`src/rtl/updown_counter.sv`:
```
// Free-running WIDTH-bit up/down counter with a combinational terminal-count flag.
// Define COUNTER_SAT_EN to hold at the limits instead of wrapping.
module updown_counter #(
  parameter int unsigned           WIDTH   = 4,
  parameter logic [WIDTH-1:0]      RST_VAL = {WIDTH{1'b0}}
) (
  input  logic             clk,
  input  logic             n_rst,
  input  logic             up_down,
  output logic [WIDTH-1:0] cnt,
  output logic             tc
);

  localparam logic [WIDTH-1:0] MAX_VAL = {WIDTH{1'b1}};
  localparam logic [WIDTH-1:0] MIN_VAL = {WIDTH{1'b0}};
  localparam logic [WIDTH-1:0] ONE_VAL = {{(WIDTH-1){1'b0}}, 1'b1};

  logic [WIDTH-1:0] cnt_q;
  logic [WIDTH-1:0] cnt_d;
  logic             at_limit_s;

  // Terminal value depends on the direction currently requested.
  always_comb begin
    at_limit_s = 1'b0;
    if (up_down) begin
      at_limit_s = (cnt_q == MAX_VAL);
    end else begin
      at_limit_s = (cnt_q == MIN_VAL);
    end
  end

  // Next-state step; arithmetic wraps naturally at WIDTH bits.
  always_comb begin
    cnt_d = cnt_q;
`ifdef COUNTER_SAT_EN
    if (at_limit_s) begin
      cnt_d = cnt_q;
    end else if (up_down) begin
      cnt_d = cnt_q + ONE_VAL;
    end else begin
      cnt_d = cnt_q - ONE_VAL;
    end
`else
    if (up_down) begin
      cnt_d = cnt_q + ONE_VAL;
    end else begin
      cnt_d = cnt_q - ONE_VAL;
    end
`endif
  end

  // Count register with synchronous active-low reset taking priority.
  always_ff @(posedge clk) begin
    if (!n_rst) begin
      cnt_q <= RST_VAL;
    end else begin
      cnt_q <= cnt_d;
    end
  end

  assign cnt = cnt_q;
  assign tc  = at_limit_s;

endmodule

```
`config.mk`:
```
export PLATFORM = ihp-sg13g2
export DESIGN_NAME = updown_counter
export DESIGN_NICKNAME = d
export VERILOG_FILES = /design/src/rtl/updown_counter.sv
export SDC_FILE = /design/constraint.sdc
export NUM_CORES = 1
export LEC_CHECK = 0
export BUFFER_PORTS_ARGS = -buffer_cell sg13g2_buf_2
export CAP_MARGIN = 30
export CORE_AREA = 25 25 88 91
export DETAILED_ROUTE_END_ITERATION = 12
export DIE_AREA = 0 0 113 116
export PLACE_DENSITY = 0.34
export SKIP_LAST_GASP = 1
export SYNTH_ARGS = -nofsm -noshare
export SYNTH_HDL_FRONTEND = slang
export SYNTH_SLANG_ARGS = --single-unit
```
`constraint.sdc`:
```
create_clock -name clk -period 1 [get_ports clk]
set_input_delay 0.15 -clock clk [delete_from_list [all_inputs] [get_ports clk]]
set_output_delay 0.15 -clock clk [all_outputs]
set_load 0.02 [all_outputs]
```
==> impl_metrics.csv, run 1 <==
group,metric,value,unit
yosys,postSynthCellCount,21,
setup_path,crit_type,"reg2out",
cells_and_area,flow.area_growth_from_synthesis,29.0,%
cts,clk_pin_slew,0.03,ns
detailed_routing,avgRoutedWirePerCell,24.0,µm
cts,worst_skew_pair_latency,0.14,ns
global_route,grt_pass1_vias,200,
job,cap_violations,0,
detailed_routing,remaining_drc_errors,0,
placement,post-dp-hpwl,650,µm
sta,worst_slew_margin_relative_to_its_limit,93.3,%
cells_and_area,layoutNonFillerInstCount,34,
detailed_routing,initialDrtViolationCount,2,
placement,gp_congestion,0.473,
cells_and_area,nNetsFinal,39,
worst_hold_path,worst_hold_startpoint,"n_rst",
detailed_routing,detail_route.first_pass.iterations,2,
pwr,leakagePower,219,nW
cts,number_of_buffers_inserted_during_clock_tree_synthesis,3,
sta,period_minus_slack,0.953,ns
sta,fanout_violations,0,
floorplan,die-height,116,µm
yosys,synth.top_cell.area_share,48.9,%
floorplan,die_width,113,µm
setup_path,cp-start-kind,"register",
run_status,outcome,"finished, final reports clean",
sta,clock_skew,0.00281,ns
sta,min_period_over_period,95.3,%
pwr,power_density,854,nW/µm²
cells_and_area,largest_register_ffs,4,
sta,setup_repair_after_global_routing_missed_its_margin,"no",
cts,number_of_gates_resized_after_cts,0,
floorplan,die-area,13100,µm²
yosys,synth_top_cell_by_area,"sg13g2_dfrbpq_1",
global_route,total_grt_usage,0.986,%
global_route,antenna_found_initial,0,
setup_path,path_max_fanout,7,
sta,hold_violations,0,
setup_path,worst_path_max_delay_cell,"sg13g2_dfrbpq_2",
pwr,ir_drop,0.00229,V
floorplan,boundaryPins,8,
yosys,synth.yosys.seq_area_share,48.9,%
yosys,synth.yosys.warnings,1,
cells_and_area,design_area,517,µm²
sta,finalMaxSlewViolations,0,
cts,clock_tree_from_tritoncts,"built",
worst_hold_path,hold_class,"in2reg",
detailed_routing,mean_number_of_vias_per_cell,5.74,
floorplan,well_tap_count,0,
setup_path,worstSetupEndpointType,"output port",
sta,fin_worst_hold_slack,0.175,ns
setup_path,critical_path.reg2reg.startpoint,"cnt[2]",
setup_path,critPathRequiredTime,0.85,ns
yosys,yosysUniqueCellTypes,17,
yosys,synthesis.area_per_instance,19.1,µm²
global_route,final_global_route_overflow_total,0,
cts,post-cts-setup-buffer-count,0,
cts,cts_sinks,4,
cells_and_area,mostFrequentLayoutCell,"sg13g2_buf_2",
cts,clock_path_buffers,2,
cells_and_area,antenna_cells,0,
pwr,p_total,442,µW
cts,clock_tree.htree_level_count,1,
placement,placed_cell_area,486,µm²
setup_path,arrival,0.80,ns
setup_path,cp_slowest_stage_delay,0.22,ns
setup_path,crit_start,"cnt[0]",
sta,transition_at_the_pin_with_the_smallest_max_transition_slack,0.168,ns
yosys,postSynthRegisterBits,4,
sta,finalSetupViolations,0,
sta,peak_freq,1050,MHz
global_route,grt_start_max_net_pins,8,
detailed_routing,antenna_left,0,
sta,setup_tns,0,ns
yosys,syn_area,401,µm²
cells_and_area,layout-drive-gt1-share,47.1,%
cells_and_area,fillCellCount,308,
cts,cts.root.buffer_cell,"sg13g2_buf_2",
detailed_routing,routed_wirelength,815,µm
global_route,grt_first_pass_wirelength,1220,µm
placement,count_of_input_and_output_buffers,7,
floorplan,initial_core_util,10.0,%
setup_path,cp_cell_sequence,"nor4_2 -> mux2_2 -> buf_2",
yosys,synthTopCellsByArea,"sg13g2_dfrbpq_1 (49%), sg13g2_nor4_2 (5.4%), sg13g2_mux2_2 (5.0%)",
floorplan,core_region_area,4010,µm²
placement,dp.cells,31,
cells_and_area,most_frequent_cells_in_the_layout,"sg13g2_buf_2 (10), sg13g2_tiehi (4), sg13g2_nand3_1 (2), sg13g2_dfrbpq_2 (2), sg13g2_dfrbpq_1 (2)",
cts,hold_buffers,0,
floorplan,std_cell_rows,17,
detailed_routing,dr_total_vias,195,
## critical path: cells and delay by family (launching register included)
family | cells | cell delay (ns)
AND/OR/NAND/NOR | 1 | 0.19
flip-flops | 1 | 0.22
multiplexers | 1 | 0.16
buffers and inverters | 1 | 0.10
## power breakdown
| part | internal, mW | switching (mW) |
|---|---|---|
| clock network | 0.0586 | 0.0442 |
| logic | 0.0409 | 0.0381 |
| registers | 0.243 | 0.0164 |
| total | 0.343 | 0.0987 |
## kinds of logic (layout without fill, tap and decap cells)
group | after synthesis | count (layout) | synth area share [%]
AND/OR/NAND/NOR | 9 | 9 | 28.1
flip-flops | 4 | 4 | 48.9
AO/OA/AOI/OAI | 3 | 3 | 7.69
XOR/XNOR | 2 | 2 | 7.24
other | 1 | 4 | 1.81
multiplexers | 1 | 1 | 4.98
buffers and inverters | 1 | 11 | 1.36
## path summary, 6_finish.rpt
check | slack (ns) | endpoint | cells past startpoint
worst min register to register | 0.31 | cnt[0] | 1
worst max-delay path | 0.05 | tc | 3
worst min-delay path | 0.18 | cnt[1] | 2
worst max register to register | 0.24 | cnt[3] | 3
## final cells by class
type                    instances  area, µm²  share of cell area (%)
clock buffers                   3       27.2                    5.26
inverters                       1       5.44                    1.05
multi-input cells              15        192                    37.2
flip-flops and latches          4        200                    38.6
tie cells                       4       29.0                    5.61
repair buffers                  7       63.5                    12.3
## synth_stat cells (all sizes together)
master	count
and4	1
inv	1
or3	2
and3	1
o21ai	1
mux2	1
nand3	2
and2	1
a21oi	1
xor2	1
nor4	1
dfrbpq	4
tiehi	1
a21o	1
nor2	1
xnor2	1
## per-layer routing
layer | global-route usage [%] | up-vias | wire (µm)
Metal5 | 0 | - | 0
Metal4 | 0 | 0 | 2
Metal3 | 1.46 | 2 | 403
Metal2 | 2.60 | 92 | 409
Metal1 | - | 101 | -
## through the flow
step,utilization [%],setup WS (ns)
floorplan,-,0.204
global placement,12.1,0.149
detailed placement,12.1,0.155
CTS,12.8,0.00301
global route,12.9,0.00727
finish,12.9,0.0470
Power figures use the tool's default switching activity.
==> inputs of run 2 (changes only) <==
--- a/config.mk
+++ b/config.mk
@@ -10,6 +10,7 @@
 export CORE_AREA = 25 25 88 91
 export DETAILED_ROUTE_END_ITERATION = 12
 export DIE_AREA = 0 0 113 116
+export MAX_ROUTING_LAYER = Metal4
 export PLACE_DENSITY = 0.34
 export SKIP_LAST_GASP = 1
 export SYNTH_ARGS = -nofsm -noshare
==> run 2 against run 1 <==
- fmax increased by 0.32%
- first-iteration DRC count stayed put
- clock-buffer cell count did not move
- cell count did not move
- routed wire length rose by 0.98%
- sequential power hardly changed
- critical path depth unchanged
- die area did not move
- non-clock buffer count is the same
==> impl_metrics.csv, run 2 (synthesized netlist as in run 1, its figures left out) <==
group,metric,value,unit
global_route,grt_pass1_vias,201,
setup_path,path_max_fanout,7,
cts,clock_tree_from_tritoncts,"built",
cells_and_area,flow.area_growth_from_synthesis,29.0,%
detailed_routing,antenna_left,0,
sta,worst_slew_margin_relative_to_its_limit,93.4,%
cts,post-cts-setup-buffer-count,0,
sta,transition_at_the_pin_with_the_smallest_max_transition_slack,0.165,ns
pwr,p_total,442,µW
cts,clock_tree.htree_level_count,1,
cts,worst_skew_pair_latency,0.14,ns
global_route,final_global_route_overflow_total,0,
setup_path,crit_type,"reg2out",
cts,clock_path_buffers,2,
floorplan,initial_core_util,10.0,%
sta,clock_skew,0.00270,ns
floorplan,core_region_area,4010,µm²
sta,fanout_violations,0,
sta,hold_violations,0,
placement,gp_congestion,0.584,
setup_path,arrival,0.80,ns
floorplan,well_tap_count,0,
cells_and_area,mostFrequentLayoutCell,"sg13g2_buf_2",
placement,post-dp-hpwl,650,µm
detailed_routing,dr_total_vias,197,
detailed_routing,remaining_drc_errors,0,
detailed_routing,detail_route.first_pass.iterations,2,
placement,count_of_input_and_output_buffers,7,
cells_and_area,nNetsFinal,39,
global_route,grt_start_max_net_pins,8,
pwr,power_density,854,nW/µm²
sta,timing.final.ws_setup,0.0500,ns
floorplan,die_width,113,µm
cts,cts_sinks,4,
cts,number_of_buffers_inserted_during_clock_tree_synthesis,3,
detailed_routing,wire_length_on_metal2,413,µm
global_route,total_grt_usage,1.36,%
sta,period_minus_slack,0.950,ns
floorplan,die-area,13100,µm²
sta,min_period_over_period,95.0,%
placement,placed_cell_area,486,µm²
cells_and_area,layout-drive-gt1-share,47.1,%
global_route,grt_first_pass_wirelength,1220,µm
setup_path,cp-start-kind,"register",
cts,clk_pin_slew,0.03,ns
detailed_routing,metal3_wirelength,407,µm
sta,finalSetupViolations,0,
sta,setup_tns,0,ns
detailed_routing,dr_wl_metal4,2,µm
placement,pre_cts_ws,0.155,ns
cells_and_area,fillCellCount,308,
worst_hold_path,hold_class,"in2reg",
cells_and_area,antenna_cells,0,
cts,cts.root.buffer_cell,"sg13g2_buf_2",
sta,peak_freq,1050,MHz
sta,finalMaxSlewViolations,0,
cells_and_area,utilization,12.9,%
detailed_routing,top_layer_used,"Metal4",
detailed_routing,avgRoutedWirePerCell,24.2,µm
detailed_routing,routed_wirelength,823,µm
setup_path,critPathRequiredTime,0.85,ns
detailed_routing,initialDrtViolationCount,2,
sta,setup_repair_after_global_routing_missed_its_margin,"no",
cells_and_area,design_area,517,µm²
cells_and_area,largest_register_ffs,4,
detailed_routing,mean_number_of_vias_per_cell,5.79,
job,cap_violations,0,
setup_path,worstSetupEndpointType,"output port",
global_route,antenna_found_initial,0,
pwr,ir_drop,0.00229,V
floorplan,die-height,116,µm
floorplan,std_cell_rows,17,
run_status,outcome,"finished, final reports clean",
floorplan,boundaryPins,8,
cells_and_area,most_frequent_cells_in_the_layout,"sg13g2_buf_2 (10), sg13g2_tiehi (4), sg13g2_nand3_1 (2), sg13g2_dfrbpq_2 (2), sg13g2_dfrbpq_1 (2)",
pwr,leakagePower,219,nW
## run 2: cell counts in the layout (fill, tap and decap cells not counted)
No cell type changed its count.
## run 2: path summary, 6_finish.rpt
kind         startpoint      to  slack [ns]  cells past startpoint
max reg2reg      cnt[2]  cnt[3]        0.24                      3
min reg2reg      cnt[0]  cnt[0]        0.31                      1
max              cnt[0]      tc        0.05                      3
min               n_rst  cnt[1]        0.18                      2
## run 2: final cells by class
class                           instances  area, µm²  share of cell area (%)
Tie cell                                4       29.0                    5.61
Clock buffer                            3       27.2                    5.26
Timing Repair Buffer                    7       63.5                    12.3
Sequential cell                         4        200                    38.6
Multi-Input combinational cell         15        192                    37.2
Inverter                                1       5.44                    1.05
## run 2: per-layer routing
layer | vias up | track usage [%]
Metal1 | 101 | -
Metal2 | 94 | 2.60
Metal3 | 2 | 1.46
Metal4 | 0 | 0
Metal5 | - | -
## run 2: what timing repair did
| action | in CTS | in global routing |
|---|---|---|
| resized for setup | 0 | 2 |
| endpoints found under the setup margin | 0 | 1 |
| hold buffers | 0 | 0 |
## run 2: report_power, final
part	internal, mW	total, mW	switching [mW]
clock	0.0586	0.103	0.0444
sequential	0.243	0.260	0.0164
combinational	0.0409	0.0789	0.0380
total	0.343	0.442	0.0988
## run 2: worst max-delay path, stage by stage (launching register included)
cell	delay, ns
sg13g2_dfrbpq_2	0.22
sg13g2_nor4_2	0.19
sg13g2_mux2_2	0.16
sg13g2_buf_2	0.10
## run 2: per-stage QoR
stage / cells / hold WS, ns
6_report: 34 / 0.175
5_1_grt: 34 / 0.190
4_1_cts: 34 / 0.180
3_5_place_dp: 31 / 0.329
3_3_place_gp: 31 / 0.319
2_1_floorplan: 24 / 0.237
==> inputs of run 3 (changes only) <==
--- a/config.mk
+++ b/config.mk
@@ -5,13 +5,14 @@
 export SDC_FILE = /design/constraint.sdc
 export NUM_CORES = 1
 export LEC_CHECK = 0
+export ABC_AREA = 1
 export BUFFER_PORTS_ARGS = -buffer_cell sg13g2_buf_2
 export CAP_MARGIN = 30
 export CORE_AREA = 25 25 88 91
 export DETAILED_ROUTE_END_ITERATION = 12
 export DIE_AREA = 0 0 113 116
 export MAX_ROUTING_LAYER = Metal4
-export PLACE_DENSITY = 0.34
+export PLACE_DENSITY = 0.36
 export SKIP_LAST_GASP = 1
 export SYNTH_ARGS = -nofsm -noshare
 export SYNTH_HDL_FRONTEND = slang
==> run 3 against run 2 <==
- hold slack better by 0.0081 ns
- clock skew hardly changed
- combinational power is 10% higher
- via count is 12% higher
- die area stayed put
- non-clock buffer count stayed put
- critical path type unchanged
- largest cell class is now multi-input combinational cells
==> impl_metrics.csv, run 3 <==
group,metric,value,unit
detailed_routing,dr_total_vias,221,
detailed_routing,antenna_left,0,
yosys,yosys-mux-area-fraction,0,%
placement,post-dp-hpwl,760,µm
worst_hold_path,hold_class,"in2reg",
pwr,leakagePower,215,nW
yosys,synthTopCellsByArea,"sg13g2_dfrbpq_1 (42%), sg13g2_nand2_1 (6.3%), sg13g2_nand2b_2 (6.3%)",
cells_and_area,mostFrequentLayoutCell,"sg13g2_buf_2",
global_route,grt_start_max_net_pins,8,
sta,finalSetupViolations,0,
job,cap_violations,0,
setup_path,worstSetupEndpointType,"output port",
yosys,synth.cells.most_frequent,"sg13g2_dfrbpq_1 (4), sg13g2_nand2_1 (4), sg13g2_nor2_1 (4)",
placement,dp.cells,43,
cts,cts.root.buffer_cell,"sg13g2_buf_2",
floorplan,boundaryPins,8,
yosys,synth_simple_gate_area_share,43.5,%
placement,pre_cts_ws,0.244,ns
yosys,postSynthCellCount,33,
sta,transition_at_the_pin_with_the_smallest_max_transition_slack,0.138,ns
global_route,final_global_route_overflow_total,0,
cts,clock_tree.htree_level_count,1,
sta,setup_repair_after_global_routing_missed_its_margin,"no",
detailed_routing,mean_number_of_vias_per_cell,4.80,
floorplan,well_tap_count,0,
detailed_routing,initialDrtViolationCount,7,
floorplan,die-height,116,µm
floorplan,die-area,13100,µm²
placement,gp_congestion,0.600,
yosys,yosysUniqueCellTypes,17,
sta,worst_slew_margin_relative_to_its_limit,94.5,%
setup_path,cp-start-kind,"register",
cts,clock_tree_from_tritoncts,"built",
cells_and_area,layout-drive-gt1-share,37.0,%
yosys,ys_dominant_reg_cell,"sg13g2_dfrbpq_1",
setup_path,crit_type,"reg2out",
sta,min_period_over_period,86.6,%
cts,clock_path_buffers,2,
yosys,synth_top_cell_by_area,"sg13g2_dfrbpq_1",
sta,hold_violations,0,
cells_and_area,flow.area_growth_from_synthesis,24.3,%
setup_path,setup_slack_of_the_worst_register_to_register_path,0.29,ns
cells_and_area,antenna_cells,0,
yosys,synth.yosys.warnings,1,
cts,hold_buffers,0,
sta,finalMaxSlewViolations,0,
yosys,synth_comb_area_leader,"simple AND/OR/NAND/NOR gates",
floorplan,core_region_area,4010,µm²
sta,peak_freq,1150,MHz
detailed_routing,avgRoutedWirePerCell,19.6,µm
floorplan,initial_core_util,11.5,%
sta,fin_worst_hold_slack,0.183,ns
cells_and_area,most_frequent_cells_in_the_layout,"sg13g2_buf_2 (10), sg13g2_nand2_1 (4), sg13g2_nor2_1 (4), sg13g2_dfrbpq_1 (4), sg13g2_tiehi (4)",
cts,cts_sinks,4,
sta,timing.final.ws_setup,0.134,ns
cts,post-cts-setup-buffer-count,0,
floorplan,std_cell_rows,17,
cells_and_area,fillCellCount,306,
detailed_routing,routed_wirelength,903,µm
cells_and_area,nNetsFinal,51,
global_route,antenna_found_initial,0,
global_route,grt_first_pass_wirelength,1600,µm
sta,fanout_violations,0,
yosys,postSynthRegisterBits,4,
cells_and_area,largest_register_ffs,4,
detailed_routing,remaining_drc_errors,0,
setup_path,critPathRequiredTime,0.85,ns
setup_path,arrival,0.72,ns
detailed_routing,detail_route.first_pass.iterations,2,
yosys,synth.top_cell.area_share,42.4,%
run_status,outcome,"finished, final reports clean",
setup_path,path_max_fanout,7,
cells_and_area,layoutNonFillerInstCount,46,
yosys,synth.yosys.seq_area_share,42.4,%
yosys,synthesis.area_per_instance,14.0,µm²
yosys,xor_xnor_share_of_the_synthesized_area,0,%
sta,clock_skew,0.00300,ns
worst_hold_path,holdPathStages,3,
sta,period_minus_slack,0.866,ns
pwr,ir_drop,0.00129,V
cts,number_of_buffers_inserted_during_clock_tree_synthesis,3,
setup_path,r2r.worst_path.cells,7,
yosys,syn_area,463,µm²
pwr,power_density,758,nW/µm²
global_route,total_grt_usage,1.65,%
cts,clk_pin_slew,0.03,ns
yosys,synth_compound_gate_area_share,9.02,%
floorplan,die_width,113,µm
cts,number_of_gates_resized_after_cts,0,
cts,worst_skew_pair_latency,0.14,ns
placement,count_of_input_and_output_buffers,7,
global_route,grt_pass1_vias,283,
sta,setup_tns,0,ns
-- run 3: worst max-delay path, stage by stage (launching register included) --
cell and delay (ns):
sg13g2_dfrbpq_1 0.23, sg13g2_nor2_1 0.09, sg13g2_nand3_1 0.09, sg13g2_o21ai_1 0.05
sg13g2_buf_2 0.12
-- run 3: per-layer routing --
layer | track usage (%) | wire (µm) | vias up
Metal3 | 2.49 | 513 | 0
Metal2 | 2.25 | 390 | 90
Metal4 | 0 | 0 | 0
Metal5 | - | 0 | -
Metal1 | - | - | 131
-- run 3: cell type report --
class,count,area (µm²),share of cell area (%)
inverters,2,16.3,2.84
repair buffers,7,63.5,11.0
multi-input cells,26,243,42.3
flip-flops and latches,4,196,34.1
clock buffers,3,27.2,4.73
tie cells,4,29.0,5.05
-- run 3: cells by family after synthesis --
kind of cell / count (synthesis)
and+or+nand+nor: 22
other: 1
AOI/OAI and AO/OA: 4
buffers and inverters: 2
DFF: 4
-- run 3: worst paths after layout --
path           from      to
max          cnt[0]      tc
min           n_rst  cnt[3]
max reg2reg  cnt[1]  cnt[3]
min reg2reg  cnt[0]  cnt[0]
-- run 3: stage by stage --
step	cell area, µm²	total power [mW]	utilization [%]
6_report	575	0.436	14.3
5_1_grt	575	0.466	14.3
4_1_cts	575	0.442	14.3
3_5_place_dp	548	0.338	13.7
3_3_place_gp	548	0.338	13.7
2_1_floorplan	484	0.308	-
-- run 3: power breakdown --
part	switching (mW)	internal [mW]	total, mW
sequential	0.0114	0.236	0.247
combinational	0.0476	0.0393	0.0869
clock	0.0431	0.0585	0.102
total	0.102	0.334	0.436
